==> src/rtl/exp_stream_ctrl.sv <==
// Streams a vector of fp16 elements through a single-register expunit stage,
// handling valid/ready on both sides, per-vector counting and status capture.
module exp_stream_ctrl #(
  parameter int LEN_W    = 10,
  parameter int STATUS_W = 8
) (
  input  logic                clk,
  input  logic                reset,
  input  logic                start,
  input  logic [LEN_W-1:0]    vec_len,
  output logic                busy,
  output logic                done,
  input  logic                in_valid,
  input  logic [15:0]         in_data,
  output logic                in_ready,
  output logic [15:0]         exp_a,
  output logic                exp_stage_run,
  input  logic [15:0]         exp_z,
  input  logic [STATUS_W-1:0] exp_status,
  output logic                out_valid,
  output logic [15:0]         out_data,
  output logic                out_last,
  input  logic                out_ready,
  output logic [STATUS_W-1:0] sticky_status,
  output logic                pos_err
);

  typedef enum logic [1:0] {IDLE, RUN, DRAIN, DONE} state_t;

  state_t           state, state_nxt;
  logic [LEN_W-1:0] len_q, issued, retired;
  logic [LEN_W-1:0] issued_nxt, retired_nxt;
  logic             s1_valid;
  logic             advance, accept, retire, start_ok, in_pos;

  // The expunit register may only load when its current content is free to go.
  assign advance       = !s1_valid || out_ready;
  assign in_ready      = (state == RUN) && (issued < len_q) && advance;
  assign accept        = in_ready && in_valid;
  assign retire        = s1_valid && out_ready;
  assign start_ok      = (state == IDLE) && start;
  assign in_pos        = !in_data[15] && (|in_data[14:0]);

  assign exp_a         = in_data;
  assign exp_stage_run = advance && (state != IDLE);

  assign out_valid     = s1_valid;
  assign out_data      = exp_z;
  assign out_last      = s1_valid && (retired == len_q - LEN_W'(1));

  assign busy          = (state == RUN) || (state == DRAIN);
  assign done          = (state == DONE);

  assign issued_nxt    = issued  + LEN_W'(accept);
  assign retired_nxt   = retired + LEN_W'(retire);

  always_comb begin
    state_nxt = state;
    case (state)
      IDLE: begin
        if (start) state_nxt = (vec_len == '0) ? DONE : RUN;
      end
      RUN: begin
        // Last retire landing while still in RUN skips DRAIN entirely.
        if (retired_nxt == len_q)     state_nxt = DONE;
        else if (issued_nxt == len_q) state_nxt = DRAIN;
      end
      DRAIN: begin
        if (retired_nxt == len_q) state_nxt = DONE;
      end
      DONE:    state_nxt = IDLE;
      default: state_nxt = IDLE;
    endcase
  end

  always_ff @(posedge clk or negedge reset) begin
    if (!reset) begin
      state         <= IDLE;
      s1_valid      <= 1'b0;
      len_q         <= '0;
      issued        <= '0;
      retired       <= '0;
      sticky_status <= '0;
      pos_err       <= 1'b0;
    end else begin
      state <= state_nxt;
      if (advance) s1_valid <= accept;
      if (start_ok) begin
        len_q         <= vec_len;
        issued        <= '0;
        retired       <= '0;
        sticky_status <= '0;
        pos_err       <= 1'b0;
      end else begin
        issued  <= issued_nxt;
        retired <= retired_nxt;
        if (retire)           sticky_status <= sticky_status | exp_status;
        if (accept && in_pos) pos_err       <= 1'b1;
      end
    end
  end

endmodule

==> config.mk <==
export PLATFORM = asap7
export DESIGN_NAME = exp_stream_ctrl
export DESIGN_NICKNAME = d
export VERILOG_FILES = /design/src/rtl/exp_stream_ctrl.sv
export SDC_FILE = /design/constraint.sdc
export NUM_CORES = 1
export LEC_CHECK = 0
export BUFFER_PORTS_ARGS = -buffer_cell BUFx2_ASAP7_75t_R
export CAP_MARGIN = 20
export CORE_UTILIZATION = 49
export CORNER = TC
export CTS_CLUSTER_SIZE = 20
export DETAILED_ROUTE_END_ITERATION = 6
export PLACE_DENSITY = 0.87
export SYNTH_ARGS = -nofsm -noshare
export SYNTH_HDL_FRONTEND = slang
export SYNTH_SLANG_ARGS = --single-unit
==> constraint.sdc <==
# times in ps, capacitances in fF
create_clock -name clk -period 370 [get_ports clk]
set_input_delay 18.5 -clock clk [delete_from_list [all_inputs] [get_ports clk]]
set_output_delay 18.5 -clock clk [all_outputs]
set_load 2 [all_outputs]
==> out/qor.csv <==
metric,value,unit
insertion_delay,58,ps
path_buf_inv,2,
cts_tree,done,
cts_buffer_depth,2,
finalNetCount,593,
setup_violations,3,
crit_type,reg2out,
layout-drive-gt1-share,0.501,
slew_viol_final,0,
dieArea,143,µm²
hp-class,in2async,
end_kind,primary output,
core-area,96.1,µm²
gp_congestion,0.594,
grt_usage,0.0956,
synthDistinctLibCells,36,
avgSynthCellArea,0.125,µm²
grt_max_degree,43,
io_buffers,69,
clockRootBuffer,BUFx2,
r2r-end,state[0],
antenna_left,0,
ys_ff_latch,42,
timing.final.ws_setup,-18.3,ps
place_ws,1.32,ps
initial_utilization,0.504,
post-route-util,0.639,
postSynthCellCount,386,
routed_wl,1110,µm
cp_data_required_time,352,ps
peakVddDrop,5.29,mV
reg2reg_slack,-2,ps
row_count,36,
r2r_cells,9,
critical_path.top_delay_family,simple AND/OR/NAND/NOR gates,
yosysWarnings,1,
htree_levels,2,
crit_arrival,370,ps
fmax,2580,MHz
power.density,14000,nW/µm²
power,0.862,mW
worst_pin_slew,187,ps
routedWlPerCell,1.82,µm
hold_ws,4.59,ps
grt_pass1_vias,3842,
area_growth,26.9,%
drtPass1Iterations,4,
antenna_cells,0,
die_h,11.9,µm
status,finished with violations,
leakage,48.6,nW
rsz0062_at_grt,yes,
drt_iter0_drc,90,
clk_pin_slew_worst_paths,42,ps
skew,5.94,ps
finalHoldViolCount,0,
worstSetupStartpointType,flop,
viasPerCell,6.76,
grt_pass1_wl,1760,µm
num_io_pins,102,
cts_buffers,5,
dpl.hpwl,845,µm
min_period,388,ps
slew-limit-headroom,0.416,
reg2reg_from,len_q[0],
slowest_delay,69,ps
fin_tns_setup,-21.9,ps
dieWidth,11.9,µm
grt.overflow.total,0,
cts.sinks,42,
fin_crit_sh,1.05,
critPathSlowestCell,DFFASRHQNx1,
synth_area,48.4,µm²
failed_checks,setup timing,
worstPathCellList,AND2x2 -> AND3x2 -> AND3x1 -> AND3x1 -> OA211x2 -> INVx1 -> OA21x2 -> AND4x1 -> AND4x1 -> BUFx3,
drc,0,
worst-path-max-fanout,4,
vias,4130,
synth_seq_area_share,0.329,
cap_violations,0,
[worst max-delay path by stage]
stage | slack, ps | from | endpoint | depth (start not counted)
floorplan | -13 | retired[0] | state[1] | 9
global placement | 11 | len_q[9] | state[0] | 9
detailed placement | 1 | len_q[9] | state[0] | 9
CTS | -14 | len_q[1] | out_last | 10
global route | -29 | len_q[1] | out_last | 10
finish | -18 | len_q[0] | out_last | 10
[registers in the layout, summed over array words and instances (netlist names)]
register / count
out_valid: 1
pos_err: 1
state: 2
issued: 10
sticky_status: 8
retired: 10
len_q: 10
[logic make-up (layout without fill, tap and decap cells)]
group / after synthesis / after routing / share of synthesized area
AND/OR/NAND/NOR: 142 / 142 / 0.270
buffers and inverters: 91 / 203 / 0.112
AO/OA/AOI/OAI: 79 / 79 / 0.185
flip-flops: 42 / 42 / 0.329
XOR/XNOR: 31 / 31 / 0.103
other: 1 / 42 / 0.000904
[layer usage]
metal	routed length, µm	global-route usage	vias up	part of all wire
M5	47	0.0262	2	0.042
M2	370	0.209	2178	0.33
M1	-	-	1551	-
M3	539	0.198	328	0.49
M7	0	0	-	0
M6	0	0	0	0
M4	153	0.0342	71	0.14
[power breakdown]
group / switching [mW] / internal (mW) / total, mW
registers: 0.0299 / 0.173 / 0.203
logic: 0.269 / 0.312 / 0.582
clock network: 0.0477 / 0.0295 / 0.0772
[layout make-up]
type / count / area (µm²)
fillers: 458 / 34.6
multi-input cells: 252 / 27.1
flip-flops and latches: 42 / 15.9
repair buffers: 149 / 11.7
well taps: 72 / 2.10
inverters: 46 / 2.07
tie cells: 42 / 1.84
clock buffers: 7 / 0.642
clock inverters: 1 / 0.102
[synthesized netlist by cell type (all sizes together)]
| cell | instances | area, µm² |
|---|---|---|
| NOR2 | 15 | 1.31 |
| OR4 | 11 | 1.14 |
| AO21 | 28 | 2.45 |
| OR2 | 11 | 0.962 |
| DFFASRHQN | 42 | 15.9 |
| XNOR2 | 22 | 3.53 |
| AND4 | 8 | 0.831 |
| AND5 | 1 | 0.117 |
| AO22 | 1 | 0.131 |
| AOI211 | 2 | 0.350 |
| BUF | 45 | 3.40 |
| OR3 | 21 | 1.85 |
| INV | 46 | 2.04 |
| XOR2 | 9 | 1.44 |
| TIEHI | 1 | 0.0437 |
| OR5 | 10 | 1.17 |
| NAND2 | 16 | 1.40 |
| AND2 | 30 | 2.62 |
| AOI22 | 1 | 0.146 |
| OAI21 | 5 | 0.583 |
| AO31 | 2 | 0.467 |
| AOI221 | 1 | 0.204 |
| AO32 | 2 | 0.233 |
| OA22 | 5 | 0.729 |
| OA222 | 1 | 0.175 |
| OAI22 | 2 | 0.292 |
| AND3 | 19 | 1.66 |
| AOI21 | 5 | 0.583 |
| OA211 | 12 | 1.40 |
| OA21 | 12 | 1.22 |
[per-stage QoR]
step	std cells	instance area, µm²
5_1_grt	611	61.4
4_1_cts	603	60.7
3_5_place_dp	555	56.7
3_3_place_gp	555	56.7
6_report	611	61.4
2_1_floorplan	427	50.2
[worst reg2reg max path, delay by kind of cell, from the launching register on]
family          cells  stage delay (ps)
simple gates        4              134
compound gates      4              124
flops               1               69
buf+inv             1               26
[cells in the final DEF (no fill, tap or decap)]
master       synthesis  final
AND2x2              30     30
AND3x1              19     18
AND3x2               0      1
AND4x1               7      7
AND4x2               1      1
AND5x1               1      1
AO21x1              28     28
AO22x1               1      1
AO31x2               2      2
AO32x1               2      2
AOI211x1             2      2
AOI21x1              5      5
AOI221x1             1      1
AOI22x1              1      1
BUFx10               0      1
BUFx2               41    103
BUFx3                2     51
BUFx6f               0      1
DFFASRHQNx1         42     42
INVx1               44     42
INVx2                2      4
INVx5                0      1
NAND2x1             16     15
NAND2x2              0      1
NOR2x1              15     15
OA211x2             12     12
OA21x2              12     12
OA222x2              1      1
OA22x2               5      5
OAI21x1              5      5
OAI22x1              2      2
OR2x2               11     11
OR3x1               20     20
OR3x2                1      1
OR4x1               10     10
OR4x2                1      1
OR5x1               10     10
TIEHIx1              1     42
XNOR2x2             22     22
XOR2x2               9      9
[repair_timing]
| action | in CTS | in global routing |
|---|---|---|
| setup endpoints to repair | 3 | 3 |
| setup buffers | 11 | 8 |
| hold buffers | 29 | 0 |
| gates resized for setup | 4 | 0 |
| hold endpoints to repair | 65 | 0 |
| pin swaps | 6 | 16 |
Power figures use the tool's default switching activity.
